**src/rtl/inst_mem_loader.sv**
```systemverilog
// Boot loader for instruction memory: assembles a little-endian byte stream into
// 32-bit words, writes them from address 0, then verifies a trailing checksum word.
module inst_mem_loader #(
  parameter int ADDR_W    = 10,
  parameter int MAX_WORDS = 1024
) (
  input  logic              clk,
  input  logic              rst,
  input  logic              start,
  input  logic [ADDR_W:0]   len,
  input  logic [7:0]        rx_data,
  input  logic              rx_valid,
  output logic              rx_ready,
  output logic              mem_we,
  output logic [ADDR_W-1:0] mem_addr,
  output logic [31:0]       mem_wdata,
  output logic              busy,
  output logic              pc_en,
  output logic              err
);

  typedef enum logic [2:0] {IDLE, LOAD, CHK, RUN, ERR} state_t;

  localparam logic [ADDR_W:0] MAX_LEN = (ADDR_W+1)'(MAX_WORDS);

  state_t            state, state_n;
  logic [1:0]        byte_cnt, byte_cnt_n;
  logic [23:0]       asm_q, asm_n;
  logic [ADDR_W:0]   word_cnt, word_cnt_n;
  logic [ADDR_W:0]   len_q, len_n;
  logic [31:0]       sum, sum_n;
  logic              mem_we_n;
  logic [ADDR_W-1:0] mem_addr_n;
  logic [31:0]       mem_wdata_n;
  logic              rx_ready_n;
  logic              acc;
  logic [31:0]       full;

  assign acc  = rx_valid & rx_ready;
  assign full = {rx_data, asm_q};

  always_comb begin
    state_n     = state;
    byte_cnt_n  = byte_cnt;
    asm_n       = asm_q;
    word_cnt_n  = word_cnt;
    len_n       = len_q;
    sum_n       = sum;
    mem_we_n    = 1'b0;
    mem_addr_n  = mem_addr;
    mem_wdata_n = mem_wdata;

    if (acc) begin
      byte_cnt_n = byte_cnt + 2'd1;
      case (byte_cnt)
        2'd0:    asm_n[7:0]   = rx_data;
        2'd1:    asm_n[15:8]  = rx_data;
        2'd2:    asm_n[23:16] = rx_data;
        default: ;
      endcase
    end

    case (state)
      IDLE, ERR: begin
        if (start) begin
          if (len >= 1 && len <= MAX_LEN) begin
            state_n    = LOAD;
            word_cnt_n = '0;
            sum_n      = '0;
            byte_cnt_n = '0;
            len_n      = len;
          end else begin
            state_n = ERR;
          end
        end
      end
      LOAD: begin
        // rx_ready is held low during the last word's write, so CHK starts clean
        if (mem_we && word_cnt == len_q) state_n = CHK;
        if (acc && byte_cnt == 2'd3) begin
          mem_we_n    = 1'b1;
          mem_addr_n  = word_cnt[ADDR_W-1:0];
          mem_wdata_n = full;
          sum_n       = sum + full;
          word_cnt_n  = word_cnt + 1'b1;
        end
      end
      CHK: begin
        if (acc && byte_cnt == 2'd3) state_n = (full == sum) ? RUN : ERR;
      end
      RUN:     ;
      default: state_n = IDLE;
    endcase

    rx_ready_n = (state_n == CHK) ||
                 (state_n == LOAD && !(mem_we_n && word_cnt_n == len_n));
  end

  always_ff @(posedge clk) begin
    if (!rst) begin
      state     <= IDLE;
      byte_cnt  <= '0;
      asm_q     <= '0;
      word_cnt  <= '0;
      len_q     <= '0;
      sum       <= '0;
      rx_ready  <= 1'b0;
      mem_we    <= 1'b0;
      mem_addr  <= '0;
      mem_wdata <= '0;
      busy      <= 1'b0;
      pc_en     <= 1'b0;
      err       <= 1'b0;
    end else begin
      state     <= state_n;
      byte_cnt  <= byte_cnt_n;
      asm_q     <= asm_n;
      word_cnt  <= word_cnt_n;
      len_q     <= len_n;
      sum       <= sum_n;
      rx_ready  <= rx_ready_n;
      mem_we    <= mem_we_n;
      mem_addr  <= mem_addr_n;
      mem_wdata <= mem_wdata_n;
      busy      <= (state_n == LOAD) || (state_n == CHK);
      pc_en     <= (state_n == RUN);
      err       <= (state_n == ERR);
    end
  end

endmodule

```
**config.mk**
```make
export PLATFORM = ihp-sg13g2
export DESIGN_NAME = inst_mem_loader
export DESIGN_NICKNAME = d
export VERILOG_FILES = /design/src/rtl/inst_mem_loader.sv
export SDC_FILE = /design/constraint.sdc
export NUM_CORES = 1
export LEC_CHECK = 0
export BUFFER_PORTS_ARGS = -buffer_cell sg13g2_buf_2
export CAP_MARGIN = 15
export CORE_MARGIN = 35
export CORE_UTILIZATION = 50
export DETAILED_ROUTE_END_ITERATION = 16
export GPL_TIMING_DRIVEN = 0
export PLACE_DENSITY = 0.73
export SYNTH_ARGS = -nofsm -noshare
export SYNTH_HDL_FRONTEND = slang
export SYNTH_SLANG_ARGS = --single-unit
```
**constraint.sdc**
```tcl
create_clock -name clk -period 2.21 [get_ports clk]
set_input_delay 0.442 -clock clk [delete_from_list [all_inputs] [get_ports clk]]
set_output_delay 0.442 -clock clk [all_outputs]
set_load 0.02 [all_outputs]
```
==> run summary, run 1 <==
Headroom to the max-slew limit came out at 0.7631. The post-detailed-route count of antenna-violating nets came out at 0. The number of diodes is 0. The starting density of the core came out at 0.5107.

The number of hold violations in the final report came to 0. The post-synth design cell area came out at 14390 um2. STA classifies the critical path endpoint as a register. The run finished, with violations left.

The worst-case IR drop observed on VDD is 6.571 mV. On the final layout, the worst clock skew is 16.24 ps. The critical path class is reg2reg.

The worst setup timing slack at the placement stage came out at -609.9 ps. The count of final max-slew check failures came to 0. The TritonCTS clock tree is done. The fill cell total of the finished layout came out at 1425. The area of the multi-input gates came out at 6920 um2.

Across the placement rows, the number of tap cells is 0. For this run, the total global-route usage over all layers was measured as 0.07792. The y dimension of the die came out at 239.7 um. Dividing the detail-routed via count by the number of cells gives 5.803. The wire length the detailed router placed on Metal2 is 17510 um.

The aggregate global routing overflow came out at 0. The max-fanout violation count is 1. 70 I/O pins were placed. The number of buffers added on ports came out at 61. In this run, the number of DRC markers left after iteration 0 of detailed routing was 373. The first detailed-routing pass ran for 5 iterations. The final-report setup violation count came out at 5. The number of cell instances on the worst register-to-register path came out at 16. At the worst endpoint, the required time is 2450 ps. The portion of the post-synthesis area used by sequential elements is 0.4391. The total number of placement rows came out at 44.

The worst hold path terminates at word_cnt[10]. The overall die area came out at 57430 um2. The number of warnings reported in the yosys synthesis log is 1.

Counting instances, the worst hold path has a depth of 2. The transition at the pin with the smallest max-transition slack is 593.9 ps. The placed wire-length estimate after detailed placement is 25490 um. The clock transition at the registers of the reported paths came out at 20 ps. The worst setup path is launched from a register.

The share of final-layout standard cells stronger than drive strength 1 is 0.1511. After floorplanning, the core was sized to cover 28180 um2. The standby leakage power is 0.7234 uW. At the later pin of the worst-skew pair, clock insertion delay measures 380 ps. The CTS buffer count came out at 49.

The number of instances in the synthesized netlist came out at 970. The average wire per cell in the routed design came out at 26.09 um. The areal power density over the cells came out at 350.4 nW/um2. The synthesis-to-finish area growth is 28.25%.

The count of unresolved DRC violations after routing is 0. The min-delay analysis places its worst path in the category in2reg. In this run, distinct cell masters in the synthesized netlist total 37. The flop-to-flop setup slack is -210 ps. The longest clock path from root to sink contains 3 buffers. In this run the critical register-to-register path is launched from asm_q[8].

Adding up every negative setup slack in the final design gives -932.2 ps. Max-cap violations in this run came to 0. The largest net degree at the start of global routing came out at 17. In the finished design, the share of the clock period the worst path needs comes to 1.097. The time the worst path needs with I/O delays and setup came out at 2424 ps. The sink count of the clock tree came out at 129. The startpoint identified for the worst hold timing path is rst. The total number of nets in the final design is 1361.

The mean area per synthesized cell is 14.84 um2. The worst register-to-register path ends at sum[29]. Registers take 6334 um2. The least setup slack across all paths after layout is -213.8 ps.

The final reports fail on max-fanout violations, negative setup slack. CTS built an H-tree with a depth of 5. The routability congestion estimate from global placement came out at 0.5145. The routed wire length on Metal4 is 2010 um.

Synthesis inferred 129 register bits. The tightest hold path in the finished design has a slack of 230.7 ps. The horizontal extent of the die came out at 239.7 um. The first global-routing pass estimated 51850 um of wire. The aggregate routed wire length is 34890 um. In this run the worst path has a maximum fanout of 4. The number of global-route vias before repair came out at 7540.

Setup repair after global routing could not meet its margin everywhere. The maximum achievable frequency came out at 412.6 MHz. The tree is rooted in a sg13g2_buf_8.

Data arrives at the worst endpoint at 2670 ps. The Metal3 wire length is 15350 um. The count of vias placed by the detailed router is 7759. The number of antenna violations at the first check in global routing is 0.
[layout by cell type, fill, tap and decap left out, types with 7 or more instances in the layout]
master / count
sg13g2_buf_1: 170
sg13g2_nand2_1: 153
sg13g2_tiehi: 129
sg13g2_dfrbpq_1: 121
sg13g2_a21oi_1: 113
sg13g2_nor2_1: 88
sg13g2_buf_2: 86
sg13g2_o21ai_1: 66
sg13g2_xnor2_1: 55
sg13g2_buf_8: 48
sg13g2_inv_1: 30
sg13g2_a22oi_1: 29
sg13g2_nand2b_1: 28
sg13g2_a21o_1: 26
sg13g2_nor3_1: 24
sg13g2_xor2_1: 23
sg13g2_buf_4: 16
sg13g2_nand3_1: 16
sg13g2_buf_16: 16
sg13g2_nand4_1: 13
sg13g2_and2_1: 10
sg13g2_or2_1: 8
sg13g2_nor2_2: 8
sg13g2_dfrbpq_2: 8
sg13g2_a221oi_1: 7
[power by group]
part	switching (uW)	internal, uW
registers	9.22	3190
logic	157	84.1
clock network	883	2140
total	1050	5420
[per-layer routing]
metal	GRT usage	vias up	share of wire
Metal5	0	-	0.00046
Metal1	-	3962	-
Metal2	0.1878	3502	0.50
Metal3	0.1270	293	0.44
Metal4	0.003034	2	0.058
[cell families after synthesis]
| logic type | after synthesis | share of synthesized area |
|---|---|---|
| buffers and inverters | 127 | 0.08687 |
| and+or+nand+nor | 388 | 0.2238 |
| xor gates and xnor gates | 78 | 0.07867 |
| DFF | 129 | 0.4391 |
| AOI/OAI and AO/OA | 243 | 0.1660 |
| muxes | 4 | 0.005043 |
| other | 1 | 0.0005043 |
[worst max-delay path: stages, from the launching register on]
cell             delay [ps]
sg13g2_dfrbpq_1         180
sg13g2_buf_8             80
sg13g2_a22oi_1          120
sg13g2_inv_1             70
sg13g2_a221oi_1         220
sg13g2_o21ai_1          150
sg13g2_o21ai_1          250
sg13g2_a221oi_1         160
sg13g2_nor4_2           190
sg13g2_buf_2            130
sg13g2_nor4_2            40
sg13g2_nor3_2           150
sg13g2_buf_2            130
sg13g2_xnor2_1           80
sg13g2_o21ai_1          150
sg13g2_a22oi_1          110
sg13g2_nor2_1            70
[Yosys cell counts, drive strengths merged]
library cell / n / area (um2)
nand4: 13 / 141.5
a21o: 26 / 330.2
nor2b: 5 / 45.36
a22oi: 29 / 314.6
and3: 7 / 88.91
nand2: 156 / 1136
dfrbpq: 129 / 6320
or4: 3 / 43.55
nand2b: 28 / 254.0
or2: 9 / 83.46
tiehi: 1 / 7.258
nand3: 16 / 145.2
mux2: 4 / 72.58
a21oi: 115 / 1043
and2: 10 / 90.72
nor4: 10 / 130.6
inv: 29 / 157.9
buf: 98 / 1092
a221oi: 7 / 101.6
xnor2: 55 / 798.3
nor2: 96 / 704.0
o21ai: 66 / 598.8
or3: 3 / 41.73
nand3b: 3 / 38.10
and4: 1 / 16.33
xor2: 23 / 333.8
nor3: 28 / 261.3
[cell type report]
| type | instances | share of cell area |
|---|---|---|
| Buffer | 93 | 0.05603 |
| Clock buffer | 49 | 0.08149 |
| Clock inverter | 1 | 0.0002949 |
| Inverter | 29 | 0.008552 |
| Multi-Input combinational cell | 713 | 0.3749 |
| Sequential cell | 129 | 0.3432 |
| Tie cell | 129 | 0.05072 |
| Timing Repair Buffer | 194 | 0.08483 |
[worst max path at each step]
stage	to	from	cells past startpoint
final	sum[29]	asm_q[8]	16
after global routing	sum[29]	asm_q[8]	16
after CTS	sum[31]	asm_q[10]	15
after detailed placement	sum[29]	len[2]	13
after global placement	rx_ready	rx_valid	20
after floorplan	rx_ready	rx_valid	19
[registers in the layout, summed over array words and instances, names as in the netlist]
name       flops
sum           32
asm_q         24
mem_wdata     32
rx_ready       1
err            1
mem_we         1
state          2
mem_addr      10
word_cnt      11
len_q         11
pc_en          1
byte_cnt       2
busy           1
[per-stage QoR]
| step | instances | area, um2 | power (uW) | util |
|---|---|---|---|---|
| 2_1_floorplan | 1098 | 15330 | 3369 | - |
| 3_3_place_gp | 1159 | 15890 | 3432 | 0.5637 |
| 3_5_place_dp | 1209 | 16250 | 3447 | 0.5766 |
| 4_1_cts | 1321 | 18270 | 6469 | 0.6484 |
| 5_1_grt | 1337 | 18460 | 6629 | 0.6550 |
| 6_report | 1337 | 18460 | 6468 | 0.6550 |
[repair_timing]
item | 4_1_cts | 5_1_grt
resized for setup | 19 | 23
pin swaps | 31 | 39
setup endpoints to repair | 12 | 24
setup buffers | 63 | 33
endpoints found under the hold margin | 0 | 0
hold buffers | 0 | 0
(Power assumes the default switching activity.)
==> inputs of run 2 (changes only) <==
- CORE_MARGIN: 35 -> 20
- RECOVER_POWER: default -> 25
==> run 2 against run 1 <==
Net effect:
- the flow still finishes with violations (max-fanout violations, negative setup slack)
- critical path depth is 2 higher
- flip-flop and latch count is the same
- total power is essentially flat
- utilization fell by 1.1 points
- largest power group unchanged
- first-iteration DRC count rose by 28%
- register-to-register slack better by 60 ps
- global-route usage is 2.0 points higher
- wire length shrank 6.9%
- worst hold slack got worse by 6.8 ps
- maximum frequency up 2.3%
- clock skew is 9.2 ps lower
- highest routed layer unchanged
- non-clock buffer count decreased by 35
- critical endpoint is now sum[30]
==> run summary, run 2 (synthesis results as in run 1) <==
The horizontal extent of the die came out at 209.7 um (-13%). The max-fanout violation count came to 1 (unchanged). The worst clock skew was 7.073 ps (-9.168 ps). The cell at the slowest stage of the critical path is sg13g2_and4_2. The synthesis-to-finish area growth is 26.13%. The total number of nets in the final design is 1326 (-2.6%). The clock transition at the registers of the reported paths is 20 ps (about the same). The final-report setup violation count came to 4 (-1).

The total negative slack came out at -380.2 ps (+552.0 ps). The number of antenna violations at the first check in global routing is 0 (unchanged). The post-detailed-route count of antenna-violating nets is 0 (unchanged). The tree is rooted in a sg13g2_buf_8. The aggregate global routing overflow is 0 (unchanged). The overall global routing resource usage is 0.09750 (+0.01958).

STA classifies the critical path endpoint as a register. The peak supply drop was 6.798 mV (+3.5%). The placed wire-length estimate after detailed placement came out at 24550 um (-3.7%). The count of vias placed by the detailed router is 7503 (-3.3%). The top cell types in the final layout, fill and taps aside, are sg13g2_buf_1 (179), sg13g2_nand2_1 (154), sg13g2_tiehi (129), sg13g2_dfrbpq_1 (120), sg13g2_a21oi_1 (111). The aggregate routed wire length is 32470 um (-6.9%). STA classifies the critical path startpoint as a register. The largest net degree at the start of global routing is 17 (unchanged).

The worst-case headroom to the max-slew limit is 0.7755 (+0.01231). The period utilization came out at 1.072 (-0.02517). The inserted tap cell count is 0 (unchanged). The tightest min-delay check is of the in2reg type.

The areal power density over the cells is 356.1 nW/um2 (+1.6%). The overall die area is 43960 um2 (-23%). The run finished, with violations left. The least setup slack across all paths after layout came out at -158.1 ps (+55.63 ps). The number of buffers added on ports came to 61 (unchanged). The maximum achievable frequency is 422.3 MHz (+2.3%).

The total number of placement rows is 44 (unchanged). The checks that failed: max-fanout violations, negative setup slack. The worst setup path is of the reg2reg kind. The arrival time at the worst endpoint came out at 2610 ps (-60 ps). The number of global-route vias before repair is 7296 (-3.2%). The H-tree depth is 5 (unchanged). The count of unresolved DRC violations after routing came out at 0 (unchanged). The transition at the pin with the smallest max-transition slack came out at 563.0 ps (-30.88 ps). The starting density of the core is 0.5107 (unchanged). The TritonCTS clock tree is done. The insertion delay of the later-clocked pin in the worst-skew pair is 370 ps (about the same).

The count of final max-slew check failures came to 0 (unchanged). The time the worst path needs with I/O delays and setup came out at 2368 ps (-55.63 ps). The routability congestion estimate from global placement was 0.5232 (+1.7%). The delay of the slowest cell on the worst path is 230 ps (-20 ps). The count of hold buffers inserted by post-cts repair came to 0 (unchanged). The total power came out at 6464 uW (about the same).

The number of violations reported at the end of detailed-routing iteration 0 came out at 476 (+28%). The number of diodes is 0 (unchanged). The CTS buffer count came out at 49 (unchanged). Traced cell by cell, the critical path runs through buf_8 > xnor2_1 > or3_2 > nor4_2 > and4_2 > o21ai_1 > buf_2 > a22oi_1 > a221oi_1 > buf_2 > nor4_2 > nor3_2 > buf_2 > o21ai_1 > nand2_1 > xnor2_1 > or4_1 > o21ai_1.

The detailed-router iteration count before antenna repair is 5 (unchanged). The number of hold violations in the final report is 0 (unchanged). The first-pass GRT wire length is 49270 um (-5.0%).

The average wire per cell in the routed design came out at 24.94 um (-4.4%). The final cell utilization of the core is 0.6442 (-0.01082). In the final layout, the registers with the most flip-flops are mem_wdata x32, sum x32, asm_q x24.

The maximum buffer depth of the clock tree came out at 3 (unchanged). The number of vias per cell is 5.763 (-0.70%). Leaving out fill and tap cells, the most frequent cell in the layout is sg13g2_buf_1.

The worst setup timing slack at the placement stage came to -586.2 ps (+23.69 ps). The share of final-layout standard cells stronger than drive strength 1 was 0.1198 (-0.03127). The area of the core came out at 28180 um2 (unchanged). The y dimension of the die is 209.7 um (-13%). The standby leakage power is 0.7296 uW (+0.86%). The max capacitance violation total is 0 (unchanged). The required time at the worst-slack endpoint is 2450 ps (about the same). The sink count of the clock tree is 129 (unchanged). The largest driver fanout on the critical path is 5 (+1). The count of boundary I/O pins came out at 70 (unchanged). Setup repair after global routing could not meet its margin everywhere.
[run 2: changes by cell type in the layout (fill, tap and decap cells not counted), sizes merged]
| cell | previous run | this run |
|---|---|---|
| buf | 336 | 301 |
[run 2: path summary, 6_finish.rpt]
path	startpoint	end	slack, ps	cells after the start
worst max-delay path	asm_q[15]	sum[30]	-160	18
worst min-delay path	rst	word_cnt[10]	220	2
worst max register to register	asm_q[15]	sum[30]	-160	18
worst min register to register	mem_wdata[10]	mem_wdata[10]	290	2
[run 2: final cells by class]
class / instances / area, um2
fillers: 1463 / 10030
multi-input cells: 713 / 6909
flip-flops and latches: 129 / 6336
clock buffers: 49 / 1504
repair buffers: 159 / 1248
plain buffers: 93 / 1056
tie cells: 129 / 936.2
inverters: 29 / 157.9
clock inverters: 1 / 5.443
[run 2: layer usage]
layer / wire, um / vias up / global-route usage / part of all wire
Metal5: 19 / - / 0 / 0.00059
Metal4: 1670 / 7 / 0.004219 / 0.051
Metal3: 14460 / 214 / 0.1571 / 0.45
Metal2: 16320 / 3402 / 0.2378 / 0.50
Metal1: - / 3880 / - / -
[run 2: stage by stage]
| step | hold WS (ps) | cell area, um2 | std cells |
|---|---|---|---|
| finish | 223.9 | 18150 | 1302 |
| detailed placement | 289.9 | 16250 | 1209 |
| global route | 192.5 | 18150 | 1302 |
| global placement | 285.6 | 15890 | 1159 |
| floorplan | 285.5 | 15330 | 1098 |
| CTS | 206.2 | 17950 | 1276 |
[run 2: where the power goes]
| group | total (uW) | switching (uW) | internal [uW] |
|---|---|---|---|
| logic | 238 | 155 | 82.7 |
| clock network | 3030 | 883 | 2140 |
| registers | 3200 | 9.15 | 3190 |
[run 2: critical path, delay by kind of cell (launching register included)]
kind,cells,cell delay [ps]
buffers and inverters,4,410
AOI/OAI and AO/OA,5,420
DFF,1,180
and+or+nand+nor,7,1030
xor gates and xnor gates,2,210
[run 2: repair_timing]
| action | in CTS | in global routing |
|---|---|---|
| resized for setup | 17 | 22 |
| setup buffers | 19 | 30 |
| setup endpoints to repair | 12 | 17 |
| hold endpoints to repair | 0 | 0 |
| pin swaps | 27 | 29 |
==> inputs of run 3 (changes only) <==
- ABC_AREA: default -> 1
==> run 3 against run 2 <==
Net effect:
- the flow still finishes with violations (max-fanout violations, negative setup slack)
- combinational power barely moved
- worst hold slack improved by 63 ps
- maximum frequency decreased by 17%
- die area down 8.2%
- critical endpoint is now sum[2]
- largest power group unchanged
- highest routed layer unchanged
==> run summary, run 3 <==
The total number of placement rows was 41 (-6.8%). The number of violations reported at the end of detailed-routing iteration 0 is 616 (+29%). By instance count, the leading cell after synthesis is sg13g2_a21oi_1. The number of global-route vias before repair came to 8083 (+11%).

The sink count of the clock tree was 129 (unchanged). The fill cell total of the finished layout is 1172 (-20%). TritonCTS built the clock tree. The cell depth of the worst hold path came to 2 (unchanged). The worst register-to-register path begins at sum[0]. The area of the core is 24850 um2 (-12%). The count of boundary I/O pins is 70 (unchanged). The largest driver fanout on the critical path came out at 2 (-3).

The number of buffers added on ports is 68 (+11%). Setup repair after global routing could not meet its margin everywhere. The aggregate global routing overflow came out at 0 (unchanged). The insertion delay of the later-clocked pin in the worst-skew pair is 380 ps (about the same). The share of final-layout standard cells stronger than drive strength 1 was 0.1523 (+0.03247). STA classifies the critical path startpoint as a register. The max-fanout violation count came out at 1 (unchanged). The inserted tap cell count came out at 0 (unchanged). The synthesized design spends more area on one cell type than any other, namely sg13g2_dfrbpq_1. The largest net degree at the start of global routing is 17 (unchanged).

Among the stages of the critical path, the cell type that occurs most often is sg13g2_buf_1. The arrival time at the worst endpoint came out at 3100 ps (+490 ps). The areal power density over the cells was 364.3 nW/um2 (+2.3%). The largest individual stage delay along the critical path comes from the cell sg13g2_dfrbpq_2. The overall global routing resource usage came to 0.1225 (+0.02501).

The standby leakage power is 0.5585 uW (-23%). In the layout the commonest cells are sg13g2_buf_1 (239), sg13g2_inv_1 (131), sg13g2_tiehi (129), sg13g2_a21oi_1 (128), sg13g2_dfrbpq_1 (123). Sorting the synthesized cells by area gives the leading types as sg13g2_dfrbpq_1 (49%), sg13g2_a21oi_1 (11%), sg13g2_o21ai_1 (7.3%). The routability congestion estimate from global placement came out at 0.5184 (-0.92%). The post-layout instance count excluding filler cells is 1379 (+5.9%).

The number of cell instances on the worst register-to-register path is 34 (+16). The final-report setup violation count is 16 (+12). The portion of total power attributed to combinational logic is 0.037 (about the same). The number of hold violations in the final report came to 0 (unchanged).

The number of warnings reported in the yosys synthesis log is 1 (unchanged). The least setup slack across all paths after layout was -650.8 ps (-492.7 ps). The unique cell type count in the Yosys netlist came to 26 (-30%). The maximum buffer depth of the clock tree was 3 (unchanged). Among all flip-flop cells after synthesis, the most frequent one is sg13g2_dfrbpq_1.

The net load switching power is 1072 uW (+2.4%). The number of vias per cell came out at 5.735 (-0.47%). The number of diodes was 0 (unchanged).

The count of final max-slew check failures came out at 0 (unchanged). The delay of the slowest cell on the worst path was 190 ps (-40 ps). The detailed-router iteration count before antenna repair is 5 (unchanged). The flip-flop and latch count after synthesis is 129 (unchanged).

Leaving out fill and tap cells, the most frequent cell in the layout is sg13g2_buf_1. The count of vias placed by the detailed router is 7909 (+5.4%). The post-detailed-route count of antenna-violating nets came out at 0 (unchanged). The internal power of the cells is 5416 uW (about the same).

The average wire per cell in the routed design is 25.04 um (+0.42%). The maximum achievable frequency came to 349.6 MHz (-17%). The aggregate routed wire length is 34540 um (+6.4%). The clock transition at the registers of the reported paths came out at 30 ps (about the same). The number of antenna violations at the first check in global routing was 0 (unchanged). The y dimension of the die came out at 200.8 um (-4.2%). STA classifies the critical path endpoint as a register. The clock tree root driver cell is sg13g2_buf_8. The flow ran to the end, but the final reports show violations. The CTS buffer count is 49 (unchanged). The horizontal extent of the die came to 200.8 um (-4.2%). The peak supply drop was 5.875 mV (-14%). In this run the worst hold path is classified as reg2reg. In the final layout, the registers with the most flip-flops are mem_wdata x32, sum x32, asm_q x24. The worst setup path startpoint is sum[0]. The required time at the worst-slack endpoint is 2450 ps (about the same). The total placed cells including tap cells is 1162 (-3.9%). The total power is 6488 uW (+0.37%).

The worst setup timing slack at the placement stage came out at -650.4 ps (-64.14 ps). The critical path is of the reg2reg type. The overall die area was 40340 um2 (-8.2%).

The mean area per synthesized cell is 13.86 um2 (-6.6%). The worst hold path begins at mem_addr[7]. The first-pass GRT wire length came out at 55240 um (+12%). The count of unresolved DRC violations after routing is 0 (unchanged).

The transition at the pin with the smallest max-transition slack is 347.3 ps (-215.8 ps). The post-synth design cell area came out at 12930 um2 (-10%). The proportion of total power due to net switching is 0.1652 (+0.003319). In the synthesized netlist, the cells that appear most often are sg13g2_a21oi_1 (151), sg13g2_inv_1 (135), sg13g2_dfrbpq_1 (129). The placed wire-length estimate after detailed placement is 22780 um (-7.2%). The max capacitance violation total is 0 (unchanged). The proportion of netlist area held by the largest area contributor came to 0.4886 (+0.04943).

The portion of the post-synthesis area used by sequential elements was 0.4886 (+0.04943). The H-tree depth came out at 5 (unchanged). The final reports fail on max-fanout violations, negative setup slack. The worst-case headroom to the max-slew limit is 0.8615 (+0.08605).

The worst clock skew is 18.75 ps (+11.68 ps). The synthesis-to-finish area growth came out at 37.68%. The period utilization came to 1.294 (+0.2229).

The sequential power share is 0.494 (about the same). The number of instances in the synthesized netlist is 933 (-3.8%). The final cell utilization of the core was 0.7167 (+0.07258).

The clock group share of total power is 0.469 (about the same). The time the worst path needs with I/O delays and setup is 2861 ps (+492.7 ps). The starting density of the core is 0.5206 (+0.009905).

The total number of nets in the final design came out at 1401 (+5.7%).
[run 3: cell count changes after synthesis, moves of 15 or more]
cell	change
sg13g2_inv_1	+106
sg13g2_xnor2_1	-51
sg13g2_nand2_1	-43
sg13g2_o21ai_1	+38
sg13g2_a21oi_1	+36
sg13g2_nand2_2	+36
sg13g2_a22oi_1	-25
sg13g2_nor3_1	-24
sg13g2_buf_1	-22
sg13g2_nor2_1	+20
sg13g2_nand2b_1	-17
sg13g2_buf_4	-16
sg13g2_a21o_1	-15
[run 3: metal layers]
| layer | up-vias | global-route usage | part of all wire | wire length [um] |
|---|---|---|---|---|
| Metal5 | - | 0 | 0.0013 | 45 |
| Metal1 | 3905 | - | - | - |
| Metal3 | 412 | 0.1692 | 0.39 | 13430 |
| Metal4 | 10 | 0.02759 | 0.099 | 3413 |
| Metal2 | 3582 | 0.3122 | 0.51 | 17650 |
[run 3: worst max-delay path, delay by kind of cell, from the launching register on]
family / cells / cell delay [ps]
AOI/OAI and AO/OA: 2 / 240
and+or+nand+nor: 3 / 270
buffers and inverters: 29 / 1990
DFF: 1 / 190
[run 3: cell families (layout without fill, tap and decap cells)]
logic type	count (synthesis)	in the layout	share of synthesized area
DFF	129	129	0.4886
buffers and inverters	171	489	0.07771
other	1	129	0.0005611
and+or+nand+nor	345	345	0.2211
AOI/OAI and AO/OA	270	270	0.1930
xor gates and xnor gates	17	17	0.01908
[run 3: cell type report]
type                            instances  area (um2)  area share
Clock buffer                           51        1519     0.08528
Tie cell                              129       936.2     0.05257
Timing Repair Buffer                  266        2177      0.1223
Inverter                              136       751.2     0.04218
Multi-Input combinational cell        632        5819      0.3267
Sequential cell                       129        6330      0.3555
Buffer                                 35       270.3     0.01518
Clock inverter                          1       5.443   0.0003057
[run 3: path summary, 6_finish.rpt]
| check | to | slack, ps |
|---|---|---|
| setup / recovery | sum[2] | -650 |
| setup reg to reg | sum[2] | -650 |
| hold reg to reg | mem_addr[7] | 290 |
| hold / removal | mem_addr[7] | 290 |
[run 3: repair_timing]
| action | CTS | global route |
|---|---|---|
| resized for setup | 23 | 72 |
| pin swaps | 21 | 41 |
| setup endpoints to repair | 26 | 30 |
| hold buffers | 0 | 0 |
| setup buffers | 293 | 39 |
[run 3: through the flow]
step / cell area [um2] / TNS (ps) / hold slack, ps
2_1_floorplan: 13870 / -108.3 / 283.0
3_3_place_gp: 14490 / -10050 / 279.8
3_5_place_dp: 14730 / -14070 / 289.9
4_1_cts: 18200 / -3771 / 265.9
5_1_grt: 17810 / -8728 / 289.5
6_report: 17810 / -5571 / 287.2
[run 3: power by group through the flow]
stage	registers [uW]	logic, uW	clock network, uW
floorplan	3230	129	0
finish	3200	240	3040
detailed placement	3230	216	0
global route	3200	265	3170
global placement	3230	204	0
CTS	3200	222	3050
